===== src/rtl/sha256_host_pkg.sv =====
// Shared constants and state type for the SHA-256 host-side initiator.
// Command codes match the core's cmd_i encoding.
package sha256_host_pkg;

  localparam logic [2:0] CMD_START_FIRST = 3'b010;
  localparam logic [2:0] CMD_START_NEXT  = 3'b110;
  localparam logic [2:0] CMD_READ        = 3'b001;

  localparam int WORDS_PER_BLOCK = 16;
  localparam int DIGEST_WORDS    = 8;

  localparam logic [3:0] LAST_WORD_IDX   = 4'(WORDS_PER_BLOCK - 1);
  localparam logic [3:0] LAST_DIGEST_IDX = 4'(DIGEST_WORDS - 1);
  // The core raises busy within two cycles of the last text word.
  localparam logic [3:0] WAIT_MIN_CYCLES = 4'd2;

  typedef enum logic [2:0] {
    ST_FILL  = 3'd0,
    ST_START = 3'd1,
    ST_SEND  = 3'd2,
    ST_WAIT  = 3'd3,
    ST_RDCMD = 3'd4,
    ST_READ  = 3'd5,
    ST_DONE  = 3'd6
  } host_state_e;

endpackage


===== src/rtl/sha256_block_buf.sv =====
// 16 x 32-bit message block buffer: one synchronous write port and one
// combinational read port.
module sha256_block_buf (
  input  logic        clk,
  input  logic        we,
  input  logic [3:0]  waddr,
  input  logic [31:0] wdata,
  input  logic [3:0]  raddr,
  output logic [31:0] rdata
);

  logic [31:0] r_mem [16];

  always_ff @(posedge clk) begin
    if (we) begin
      r_mem[waddr] <= wdata;
    end
  end

  assign rdata = r_mem[raddr];

endmodule


===== src/rtl/sha256_host_ctrl.sv =====
// Host-side initiator for the SHA-256 core: buffers one 512-bit block, issues
// start, streams the words, waits on busy and reads back the 256-bit digest.
module sha256_host_ctrl
  import sha256_host_pkg::*;
(
  input  logic         clk,
  input  logic         reset,
  input  logic [31:0]  msg_data_i,
  input  logic         msg_valid_i,
  output logic         msg_ready_o,
  input  logic         msg_first_i,
  input  logic         msg_last_i,
  output logic [255:0] digest_o,
  output logic         digest_valid_o,
  input  logic         digest_ready_i,
  output logic [31:0]  core_text_o,
  output logic [2:0]   core_cmd_o,
  output logic         core_cmd_w_o,
  input  logic [31:0]  core_text_i,
  input  logic         core_busy_i
);

  // Handshakes: a message word transfers on any rising edge where
  // msg_valid_i && msg_ready_o; the digest transfers on any rising edge where
  // digest_valid_o && digest_ready_i. Valid, once raised, is held until taken.

  host_state_e r_state;
  host_state_e w_next_state;

  // Shared counter: word index in FILL/SEND/READ, elapsed cycles in WAIT.
  logic [3:0]   r_cnt;
  logic [3:0]   w_next_cnt;
  logic         r_first;
  logic         r_last;
  logic [255:0] r_digest;

  logic         w_ready;
  logic         w_cmd_w;
  logic [2:0]   w_cmd;
  logic [31:0]  w_text;
  logic         w_dvalid;
  logic         w_accept;
  logic [31:0]  w_buf_rdata;

  sha256_block_buf u_buf (
    .clk   (clk),
    .we    (w_accept),
    .waddr (r_cnt),
    .wdata (msg_data_i),
    .raddr (r_cnt),
    .rdata (w_buf_rdata)
  );

  assign w_accept = msg_valid_i & msg_ready_o;

  always_ff @(posedge clk) begin
    if (reset) begin
      r_state  <= ST_FILL;
      r_cnt    <= '0;
      r_first  <= 1'b0;
      r_last   <= 1'b0;
      r_digest <= '0;
    end else begin
      r_state <= w_next_state;
      r_cnt   <= w_next_cnt;
      if (w_accept && (r_cnt == 4'd0)) begin
        r_first <= msg_first_i;
        r_last  <= msg_last_i;
      end
      if (r_state == ST_READ) begin
        for (int k = 0; k < DIGEST_WORDS; k++) begin
          if (r_cnt == 4'(k)) begin
            r_digest[255 - 32*k -: 32] <= core_text_i;
          end
        end
      end
    end
  end

  always_comb begin
    w_next_state = r_state;
    w_next_cnt   = r_cnt;
    w_ready      = 1'b0;
    w_cmd_w      = 1'b0;
    w_cmd        = 3'b000;
    w_text       = '0;
    w_dvalid     = 1'b0;

    case (r_state)
      ST_FILL: begin
        w_ready = 1'b1;
        if (msg_valid_i) begin
          if (r_cnt == LAST_WORD_IDX) begin
            w_next_state = ST_START;
            w_next_cnt   = '0;
          end else begin
            w_next_cnt = r_cnt + 4'd1;
          end
        end
      end

      ST_START: begin
        w_cmd_w      = 1'b1;
        w_cmd        = r_first ? CMD_START_FIRST : CMD_START_NEXT;
        w_next_state = ST_SEND;
      end

      ST_SEND: begin
        w_text = w_buf_rdata;
        if (r_cnt == LAST_WORD_IDX) begin
          w_next_state = ST_WAIT;
          w_next_cnt   = '0;
        end else begin
          w_next_cnt = r_cnt + 4'd1;
        end
      end

      // Busy is not trusted until the core has had time to raise it.
      ST_WAIT: begin
        if (r_cnt < WAIT_MIN_CYCLES) begin
          w_next_cnt = r_cnt + 4'd1;
        end else if (!core_busy_i) begin
          w_next_state = r_last ? ST_RDCMD : ST_FILL;
          w_next_cnt   = '0;
        end
      end

      ST_RDCMD: begin
        w_cmd_w      = 1'b1;
        w_cmd        = CMD_READ;
        w_next_state = ST_READ;
        w_next_cnt   = '0;
      end

      ST_READ: begin
        if (r_cnt == LAST_DIGEST_IDX) begin
          w_next_state = ST_DONE;
          w_next_cnt   = '0;
        end else begin
          w_next_cnt = r_cnt + 4'd1;
        end
      end

      ST_DONE: begin
        w_dvalid = 1'b1;
        if (digest_ready_i) begin
          w_next_state = ST_FILL;
        end
      end

      default: begin
        w_next_state = ST_FILL;
        w_next_cnt   = '0;
      end
    endcase
  end

  // Outputs are forced low for the whole of any reset cycle.
  assign msg_ready_o    = w_ready & ~reset;
  assign core_cmd_w_o   = w_cmd_w & ~reset;
  assign core_cmd_o     = reset ? 3'b000 : w_cmd;
  assign core_text_o    = reset ? 32'd0 : w_text;
  assign digest_valid_o = w_dvalid & ~reset;
  assign digest_o       = reset ? 256'd0 : r_digest;

endmodule


===== config.mk =====
export PLATFORM = ihp-sg13g2
export DESIGN_NAME = sha256_host_ctrl
export DESIGN_NICKNAME = d
export VERILOG_FILES = /design/src/rtl/sha256_host_pkg.sv /design/src/rtl/sha256_block_buf.sv /design/src/rtl/sha256_host_ctrl.sv
export SDC_FILE = /design/constraint.sdc
export NUM_CORES = 1
export LEC_CHECK = 0
export ABC_AREA = 1
export BUFFER_PORTS_ARGS = -buffer_cell sg13g2_buf_2
export CORE_ASPECT_RATIO = 1.4
export CORE_MARGIN = 20
export CORE_UTILIZATION = 35
export DETAILED_ROUTE_END_ITERATION = 6
export GPL_ROUTABILITY_DRIVEN = 0
export PLACE_DENSITY_LB_ADDON = 0.25
export SETUP_SLACK_MARGIN = 0.3
export SYNTH_ARGS = -nofsm -noshare
export SYNTH_HDL_FRONTEND = slang
export SYNTH_SLANG_ARGS = --single-unit

===== constraint.sdc =====
create_clock -name clk -period 1.7 [get_ports clk]
set_input_delay 0.17 -clock clk [delete_from_list [all_inputs] [get_ports clk]]
set_output_delay 0.17 -clock clk [all_outputs]
set_load 0.1 [all_outputs]

===== ihp-sg13g2_excerpts/config.mk =====
# Excerpt of ihp-sg13g2/config.mk
# The design's config.mk overrides what is set with ?=.
export DONT_USE_CELLS += \
sg13g2_lgcp_1 \
sg13g2_sighold \
sg13g2_slgcp_1 \
sg13g2_dfrbp_2
export MIN_ROUTING_LAYER    ?= Metal2
export MAX_ROUTING_LAYER    ?= Metal5

===== ihp-sg13g2_excerpts/tech.lef =====
# Excerpt of ihp-sg13g2/lef/sg13g2_tech.lef
LAYER Metal1
  TYPE ROUTING ;
  DIRECTION HORIZONTAL ;
  PITCH 0.42 ;
  WIDTH 0.16 ;
END Metal1
LAYER Metal2
  TYPE ROUTING ;
  DIRECTION VERTICAL ;
  PITCH 0.48 ;
  WIDTH 0.20 ;
END Metal2
LAYER Metal3
  TYPE ROUTING ;
  DIRECTION HORIZONTAL ;
  PITCH 0.42 ;
  WIDTH 0.20 ;
END Metal3
LAYER Metal4
  TYPE ROUTING ;
  DIRECTION VERTICAL ;
  PITCH 0.48 ;
  WIDTH 0.20 ;
END Metal4
LAYER Metal5
  TYPE ROUTING ;
  DIRECTION HORIZONTAL ;
  PITCH 0.42 ;
  WIDTH 0.20 ;
END Metal5
# Excerpt of ihp-sg13g2/lef/sg13g2_stdcell.lef
SITE CoreSite
  CLASS CORE ;
  SIZE 0.48 BY 3.78 ;
END CoreSite

===== ihp-sg13g2_excerpts/setRC.tcl =====
# Excerpt of ihp-sg13g2/setRC.tcl
# kohm/um and pF/um, for estimates until the routed wires are extracted.
set_layer_rc -layer Metal2 -resistance 2.53519E-03 -capacitance 1.69121E-04
set_layer_rc -layer Metal3 -resistance 1.54329E-03 -capacitance 1.82832E-04
set_layer_rc -layer Metal4 -resistance 6.31424E-04 -capacitance 1.66454E-04
set_layer_rc -layer Metal5 -resistance 6.84051E-04 -capacitance 8.57431E-05
set_wire_rc -signal -resistance 2.07259E-03 -capacitance 1.73072E-04
set_wire_rc -clock -resistance 2.48603E-03 -capacitance 1.44812E-04

===== ihp-sg13g2_excerpts/cells.lib =====
/* Parts of the Liberty data used for synthesis and timing (excerpt, values as in the source). It
   holds, for a selection of cell families, the type with the most instances after synthesis. Some
   cells of the worst setup path after synthesis are included. Some of that path's arcs have their
   delay table, with only the index points near the path's slews and loads. Of an arc's conditions,
   only those that set its delay on the path are kept. The other tables are samples, cut to their
   first index points. Everything else is left out. */
/* ihp-sg13g2/lib/sg13g2_stdcell_typ_1p20V_25C.lib */
library (sg13g2_stdcell_typ_1p20V_25C) {
  delay_model : table_lookup;
  capacitive_load_unit (1,pf);
  leakage_power_unit : "1pW";
  time_unit : "1ns";
  voltage_unit : "1V";
  nom_temperature : 25;
  nom_voltage : 1.2;
  operating_conditions (sg13g2_stdcell_typ_1p20V_25C) {
    process : 1;
    temperature : 25;
    voltage : 1.2;
  }
  lu_table_template (TIMING_DELAY_7x7ds1) {
    variable_1 : input_net_transition;
    variable_2 : total_output_net_capacitance;
  }
  power_lut_template (passive_POWER_7x1ds1) {
    variable_1 : input_transition_time;
  }
  cell (sg13g2_buf_2) {
    area : 9.072;
    pin (X) {
      direction : "output";
      function : "A";
      timing () {
        related_pin : "A";
        timing_sense : positive_unate;
        timing_type : combinational;
        cell_rise (TIMING_DELAY_7x7ds1) {
          index_1 ("0.0186, 0.0966");
          index_2 ("0.001, 0.0468, 0.078");
          values ( \
            "0.0560683, 0.126202, 0.169967", \
            "0.0935084, 0.164723, 0.20844" \
          );
        }
      }
    }
    pin (A) {
      direction : "input";
      capacitance : 0.00261926;
    }
  }
  cell (sg13g2_dfrbpq_1) {
    area : 48.9888;
    cell_leakage_power : 510.516;
    pin (Q) {
      direction : "output";
      function : "IQ";
      timing () {
        related_pin : "CLK";
        timing_sense : non_unate;
        timing_type : rising_edge;
        cell_fall (TIMING_DELAY_7x7ds1) {
          index_1 ("0.0186, 0.0966");
          index_2 ("0.001, 0.0234, 0.039");
          values ( \
            "0.154285, 0.209118, 0.243731", \
            "0.191894, 0.246853, 0.281603" \
          );
        }
      }
    }
    pin (CLK) {
      direction : "input";
      capacitance : 0.00276968;
      internal_power () {
        rise_power (passive_POWER_7x1ds1) {
          index_1 ("0.0186, 0.0966");
          values ( \
            "0.0110468, 0.0106605" \
          );
        }
      }
    }
    pin (D) {
      direction : "input";
      capacitance : 0.00141962;
    }
    pin (RESET_B) {
      direction : "input";
      capacitance : 0.00508666;
    }
    ff (IQ,IQN) {
      clear : "RESET_B'";
      clocked_on : "CLK";
      next_state : "D";
    }
  }
  cell (sg13g2_inv_1) {
    area : 5.4432;
    cell_leakage_power : 63.0032;
    pin (Y) {
      direction : "output";
      function : "!(A)";
    }
    pin (A) {
      direction : "input";
      capacitance : 0.00286745;
    }
  }
  cell (sg13g2_nand2_1) {
    area : 7.2576;
    cell_leakage_power : 81.2456;
    pin (Y) {
      direction : "output";
      function : "!(A*B)";
    }
    pin (A) {
      direction : "input";
      capacitance : 0.00288593;
    }
    pin (B) {
      direction : "input";
      capacitance : 0.00297812;
    }
  }
  cell (sg13g2_nand3_1) {
    area : 9.072;
    pin (Y) {
      direction : "output";
      function : "!(A*B*C)";
      timing () {
        related_pin : "B";
        timing_sense : negative_unate;
        timing_type : combinational;
        cell_fall (TIMING_DELAY_7x7ds1) {
          index_1 ("0.0186, 0.0966");
          index_2 ("0.001, 0.0234, 0.039");
          values ( \
            "0.0533148, 0.188643, 0.281644", \
            "0.0793009, 0.223065, 0.316535" \
          );
        }
      }
    }
    pin (A) {
      direction : "input";
      capacitance : 0.00287977;
    }
    pin (B) {
      direction : "input";
      capacitance : 0.00300949;
    }
    pin (C) {
      direction : "input";
      capacitance : 0.00297917;
    }
  }
  cell (sg13g2_nor2b_1) {
    area : 9.072;
    pin (Y) {
      direction : "output";
      function : "!(A+!B_N)";
      timing () {
        related_pin : "B_N";
        timing_sense : positive_unate;
        timing_type : combinational;
        cell_rise (TIMING_DELAY_7x7ds1) {
          index_1 ("0.0186, 0.0966");
          index_2 ("0.039, 0.0648, 0.108");
          values ( \
            "0.292994, 0.441362, 0.689935", \
            "0.327056, 0.475574, 0.724119" \
          );
        }
      }
    }
    pin (A) {
      direction : "input";
      capacitance : 0.00292348;
    }
    pin (B_N) {
      direction : "input";
      capacitance : 0.00226593;
    }
  }
  cell (sg13g2_o21ai_1) {
    area : 9.072;
    cell_leakage_power : 126.64;
    pin (Y) {
      direction : "output";
      function : "!((A1+A2)*B1)";
      timing () {
        related_pin : "B1";
        timing_sense : negative_unate;
        timing_type : combinational;
        when : "(!A1 * A2)";
        cell_rise (TIMING_DELAY_7x7ds1) {
          index_1 ("0.0186, 0.0966");
          index_2 ("0.001, 0.0234");
          values ( \
            "0.0262113, 0.103863", \
            "0.049992, 0.147256" \
          );
        }
      }
    }
    pin (A1) {
      direction : "input";
      capacitance : 0.00337155;
    }
    pin (A2) {
      direction : "input";
      capacitance : 0.0033406;
    }
    pin (B1) {
      direction : "input";
      capacitance : 0.00320963;
    }
  }
}

Yosys cells after proc, flatten, opt, wreduce, memory -nomap -nowiden
Memory sizes are Yosys's and may differ from the RTL's. A register that Yosys moved wholly into a read port is not among the register bits.
Cells that the tools add are included.
{"block": "totals", "ram_bits": 512, "inputBits": 71, "output_inout_bits": 294, "n_memories": 1, "register_bits": 265}
{"block": "classes", "n_bitwise": 6, "add_sub_neg": 1, "reduce_logical": 15, "muxes": 28, "order_cmp": 1, "n_eq_ne": 22}
{"name": "u_buf.r_mem", "words": 16, "word_bits": 32, "rd": 1, "rd_ports_with_merged_regs": 1, "write_ports": 1, "line_no": "sha256_block_buf.sv:12", "source": "logic [31:0] r_mem [16];"}
{"op": "$mux 256", "n": 1}
{"op": "$mux 32", "n": 2}
{"op": "$mux 3", "n": 10}
{"op": "$mux 4", "n": 7}
{"op": "$pmux 3 s7", "n": 1}
{"op": "$pmux 4 s5", "n": 1}
{"op": "$eq 4x3->1 const B", "n": 4}
{"op": "$reduce_and 2->1", "n": 8}
{"op": "$ne 2x2->1 const B", "n": 6}
{"op": "$eq 3x3->1 const B", "n": 3}
{"op": "$eq 4x2->1 const B", "n": 2}
{"op": "$reduce_and 7->1", "n": 1}
{"op": "$eq 3x2->1 const B", "n": 2}
{"op": "$pmux 3 s2", "n": 1}
{"op": "$mux 1", "n": 5}
{"op": "$add 4x1->4 const B", "n": 1}
{"op": "$and 1x1->1", "n": 4}
{"op": "$eq 4x1->1 const B", "n": 1}
{"op": "$eq 4x4->1 const B", "n": 1}
{"op": "$logic_not 4->1", "n": 1}
{"op": "$lt 4x2->1 const B", "n": 1}
{"op": "$reduce_or 2->1", "n": 2}
{"op": "$eq 3x1->1 const B", "n": 1}
{"op": "$logic_not 3->1", "n": 1}
{"op": "5 further kinds", "n": 6}

Longest topological paths before layout
{"block": "depth", "word_depth": 6, "depth_mapped": 11}

Cells and area by module
Synthesis repeated with hierarchy kept, for this count alone.
{"block": "unflattened", "cells_unflattened": 4633, "area_unflattened_um2": 72837.2}
{"mod": "sha256_block_buf", "area_each_um2": 48905.3, "seq_area_each_um2": 25082.3, "cells_per_inst": 3029, "n_inst": 1}
{"mod": "sha256_host_ctrl", "area_each_um2": 23931.9, "seq_area_each_um2": 12982.0, "cells_per_inst": 1604, "n_inst": 1}

Worst setup path after synthesis
OpenSTA, ideal clock, no wires.
{"block": "synth_timing", "path_type": "register to output", "start": "reg (tool-made name)", "end": "out core_text_o[15]", "setup_slack_ns": 0.094, "t_arrival_ns": 1.436, "required_time_ns": 1.530, "stages_incl_launch_ff": 11, "path_cell_list": "dfrbpq_1 -> buf_2 -> inv_1 -> buf_2 -> buf_2 -> buf_2 -> a21oi_1 -> o21ai_1 -> nand3_1 -> nand3_1 -> nor2b_1"}
{"item": "end, declared", "line_no": "sha256_host_ctrl.sv:16", "source": "output logic [31:0] core_text_o,"}

The excerpt's cells in the synthesized netlist
{"cell_type": "nand2_1", "n": 877, "total_area_um2": 6364.9}
{"cell_type": "o21ai_1", "n": 832, "total_area_um2": 7547.9}
{"cell_type": "dfrbpq_1", "n": 781, "total_area_um2": 38260.3}
{"cell_type": "inv_1", "n": 414, "total_area_um2": 2253.5}
{"cell_type": "nand3_1", "n": 357, "total_area_um2": 3238.7}
{"cell_type": "buf_2", "n": 103, "total_area_um2": 934.4}
{"cell_type": "nor2b_1", "n": 39, "total_area_um2": 353.8}
{"cell_type": "types not in the excerpt (15)", "n": 1046, "total_area_um2": 10146.1}
{"cell_type": "total", "n": 4449, "total_area_um2": 69099.6}

Worst setup path after synthesis, arc by arc
OpenSTA, ideal clock, no wires.
{"block": "synth_path_start", "path_type": "register to output", "launch_clk_at_ns": 0.0000}
{"cell_type": "dfrbpq_1", "pins": "CLK -> Q", "edge_in_out": "rise -> fall", "input_transition_ns": 0.0000, "output_load_pF": 0.0026, "cell_delay_ns": 0.1492, "out_arrival_ns": 0.1492}
{"cell_type": "buf_2", "pins": "A -> X", "edge_in_out": "fall -> fall", "input_transition_ns": 0.0190, "output_load_pF": 0.0080, "cell_delay_ns": 0.0706, "out_arrival_ns": 0.2198}
{"cell_type": "inv_1", "pins": "A -> Y", "edge_in_out": "fall -> rise", "input_transition_ns": 0.0259, "output_load_pF": 0.0027, "cell_delay_ns": 0.0273, "out_arrival_ns": 0.2471}
{"cell_type": "buf_2", "pins": "A -> X", "edge_in_out": "rise -> rise", "input_transition_ns": 0.0207, "output_load_pF": 0.0187, "cell_delay_ns": 0.0842, "out_arrival_ns": 0.3313}
{"cell_type": "buf_2", "pins": "A -> X", "edge_in_out": "rise -> rise", "input_transition_ns": 0.0494, "output_load_pF": 0.0272, "cell_delay_ns": 0.1112, "out_arrival_ns": 0.4424}
{"cell_type": "buf_2", "pins": "A -> X", "edge_in_out": "rise -> rise", "input_transition_ns": 0.0666, "output_load_pF": 0.0295, "cell_delay_ns": 0.1231, "out_arrival_ns": 0.5656}
{"cell_type": "a21oi_1", "pins": "B1 -> Y", "edge_in_out": "rise -> fall", "input_transition_ns": 0.0714, "output_load_pF": 0.0031, "cell_delay_ns": 0.0435, "out_arrival_ns": 0.6091}
{"cell_type": "o21ai_1", "pins": "B1 -> Y", "edge_in_out": "fall -> rise", "input_transition_ns": 0.0581, "output_load_pF": 0.0031, "cell_delay_ns": 0.0465, "out_arrival_ns": 0.6556}
{"cell_type": "nand3_1", "pins": "B -> Y", "edge_in_out": "rise -> fall", "input_transition_ns": 0.0746, "output_load_pF": 0.0028, "cell_delay_ns": 0.0836, "out_arrival_ns": 0.7392}
{"cell_type": "nand3_1", "pins": "A -> Y", "edge_in_out": "fall -> rise", "input_transition_ns": 0.0579, "output_load_pF": 0.0023, "cell_delay_ns": 0.0418, "out_arrival_ns": 0.7810}
{"cell_type": "nor2b_1", "pins": "B_N -> Y", "edge_in_out": "rise -> rise", "input_transition_ns": 0.0447, "output_load_pF": 0.1000, "cell_delay_ns": 0.6553, "out_arrival_ns": 1.4363}
{"block": "synth_path_end", "t_arrival_ns": 1.4363, "required_time_ns": 1.5300, "setup_slack_ns": 0.0937}

==> flow_summary_export.csv <==
group,metric,value,unit
final_layout,fin_area,94500,µm²
global_route,antenna_found_initial,0,
drt,viasPerCell,5.51,
final_layout,area_delta_synth_final,36.8,%
run_status,status,"finished, violations left",
worst_setup_path,rr_startpoint,"r_state[0]",
clock_tree,clkTransAtPathRegs,0.03,ns
clock_tree,cts-root-buf,"buf_16",
final_layout,fill_cells,11300,
floorplan,start_util,35.3,%
sta,rsz0062_at_grt,"true",
placed_design,port-buffer-count,364,
drt,drc,0,
yosys,seq_area_frac_synth,55.4,%
yosys,yosysWarnings,1,
worst_setup_path,startpoint_type,"flop",
global_route,grt_pass1_vias,33200,
final_layout,final_common_cell,"o21ai_1",
worst_setup_path,rrSetupSlack,0.14,ns
floorplan,die_h,566,µm
sta,maxSlewViolCount,0,
placed_design,dpl-instance-area,82100,µm²
floorplan,core,196000,µm²
global_route,grt_use_metal4,0.106,%
global_route,grt_util_metal2,22.6,%
global_route,grt_use_metal3,15.2,%
global_route,track_usage,9.31,%
sta,drv_fanout,1,
worst_setup_path,crit_arrival,1.57,ns
clock_tree,cts_tree,"done",
power,p_total,52.4,mW
yosys,syn_inst,4449,
sta,setup_violations,11,
power,vdd_ir_drop_max,28.1,mV
floorplan,dieArea,235000,µm²
worst_setup_path,r2r.worst_path.cells,12,
yosys,synth_seq_cells,781,
placed_design,dp.cells,5832,
final_layout,multi_input_area,24200,µm²
clock_tree,clkSinkCount,781,
global_route,grt-ovfl-total,0,
sta,hold_ws,0.0911,ns
worst_setup_path,worst_ep_required_time,1.53,ns
floorplan,taps,0,
floorplan,die_width,416,µm
clock_tree,numCtsBuffers,115,
sta,layout_setup_ws,-0.0382,ns
worst_hold_path,hold_path_class,"input pin to flop",
yosys,synth_area,69100,µm²
final_layout,regArea,38300,µm²
sta,setup_tns,-0.131,ns
clock_tree,htree_levels,4,
sta,skew,0.0215,ns
worst_setup_path,path_max_fanout,8,
flow_run,cap_violations,0,
final_layout,final_cell_mix,"o21ai_1, nand2_1, tiehi, dfrbpq_1, inv_1",
drt,vias,33300,
clock_tree,clock_latency,0.37,ns
sta,min_period_over_period,102,%
run_status,violations,"max-fanout violations, negative setup slack",
power,power.density,554,nW/µm²
global_route,grt.busiest_layer,"Metal2",
global_route,grt_pass1_wl,253000,µm
sta,hold_viol,0,
floorplan,rows,138,
placed_design,place.detailed.hpwl,134000,µm
drt,first_pass_iters,5,
power,leakagePower,7040,nW
worst_setup_path,critPathCapture,"core_text_o[5]",
drt,drtIter0Drc,1713,
final_layout,num_antenna_cells,0,
drt,drtAntennaViolNets,0,
sta,max_freq,0.575,GHz
worst_setup_path,worstSetupPathType,"flop to output port",
final_layout,drive_above_1_share,17.0,%
final_layout,nNetsFinal,6110,
worst_setup_path,end_kind,"output port",
final_layout,final_cells,6052,
global_route,grt_max_degree,17,
clock_tree,clk_path_buf_depth,3,
sta,worstMarginPinSlew,0.289,ns
drt,wl_per_cell,28.9,µm
sta,min_period,1.74,ns
yosys,avgSynthCellArea,15.5,µm²
yosys,yosys.cell_types.count,22,
worst_setup_path,r2r_end,"u_buf.r_mem[11][22]",
floorplan,ios,365,
sta,max_slew_margin,88.5,%
drt,wl,175000,µm
==> cells in the mapped netlist, drive strengths merged <==
library cell / number / area (µm²)
nor3: 7 / 78.0
nand3: 357 / 3240
dfrbpq: 781 / 38300
a21oi: 393 / 3570
nor2: 319 / 2330
inv: 417 / 2280
buf: 411 / 4920
o21ai: 832 / 7550
nor2b: 39 / 354
nand4: 1 / 10.9
tiehi: 1 / 7.26
nand3b: 2 / 25.4
nand2: 883 / 6430
nand2b: 6 / 54.4
==> kinds of logic (layout without fill, tap and decap cells) <==
kind of cell / Yosys count / count (layout) / synth area share, %
AND/OR/NAND/NOR: 1614 / 1614 / 18.1
buffers and inverters: 828 / 1651 / 10.4
flip-flops: 781 / 781 / 55.4
other: 1 / 781 / 0.0105
AO/OA/AOI/OAI: 1225 / 1225 / 16.1
==> registers in the layout, summed over array words and instances (netlist names), named ones only <==
name and count:
r_first 1, r_state 3, r_cnt 4, r_digest 256, r_last 1, u_buf.r_mem 512
==> where the power goes <==
group,total [mW],switching [mW],internal (mW)
logic,7.91,4.27,3.64
registers,27.6,0.562,27.1
clock network,16.8,5.79,11.0
total,52.4,10.6,41.7
==> worst min path at each step <==
stage	start	to	slack, ns	cells after the start
3_5_place_dp	u_buf.r_mem[3][13]	u_buf.r_mem[3][13]	0.28	2
6_report	msg_data_i[15]	u_buf.r_mem[12][15]	0.09	3
5_1_grt	core_text_i[22]	r_digest[118]	0.006	3
2_1_floorplan	u_buf.r_mem[11][30]	u_buf.r_mem[11][30]	0.26	2
3_3_place_gp	u_buf.r_mem[9][30]	u_buf.r_mem[9][30]	0.28	2
4_1_cts	core_text_i[11]	r_digest[75]	0.002	3
==> per-layer routing <==
| metal | part of all wire, % | wire length (µm) | vias to the layer above |
|---|---|---|---|
| Metal1 | - | - | 17500 |
| Metal2 | 53 | 92600 | 15300 |
| Metal3 | 45 | 78400 | 540 |
| Metal4 | 2.1 | 3590 | 4 |
| Metal5 | 0.022 | 38 | - |
==> metrics by stage <==
step	setup slack, ns	utilization (%)
floorplan	0.360	-
global placement	0.00690	41.9
detailed placement	-0.0155	41.9
CTS	-0.107	46.8
global route	-0.253	48.3
finish	-0.0382	48.3
==> critical path: stages, from the launching register on <==
cell and delay [ns]:
dfrbpq_2 0.27, buf_16 0.13, buf_16 0.09, buf_2 0.13
a21oi_1 0.06, o21ai_1 0.05, nand3_1 0.11, nand3_1 0.07
nor2b_2 0.17, buf_16 0.12
==> cell type report <==
| type | instances | area share [%] |
|---|---|---|
| Timing Repair Buffer | 1104 | 19.2 |
| Inverter | 417 | 2.45 |
| Clock buffer | 130 | 6.22 |
| Multi-Input combinational cell | 2839 | 25.6 |
| Sequential cell | 781 | 40.5 |
| Tie cell | 781 | 6.00 |
==> what timing repair did <==
action / in CTS / in global routing
pin swaps: 40 / 101
endpoints found under the setup margin: 483 / 705
hold buffers: 22 / 4
setup buffers: 33 / 31
endpoints found under the hold margin: 60 / 12
resized for setup: 457 / 287
(Power assumes the default switching activity.)
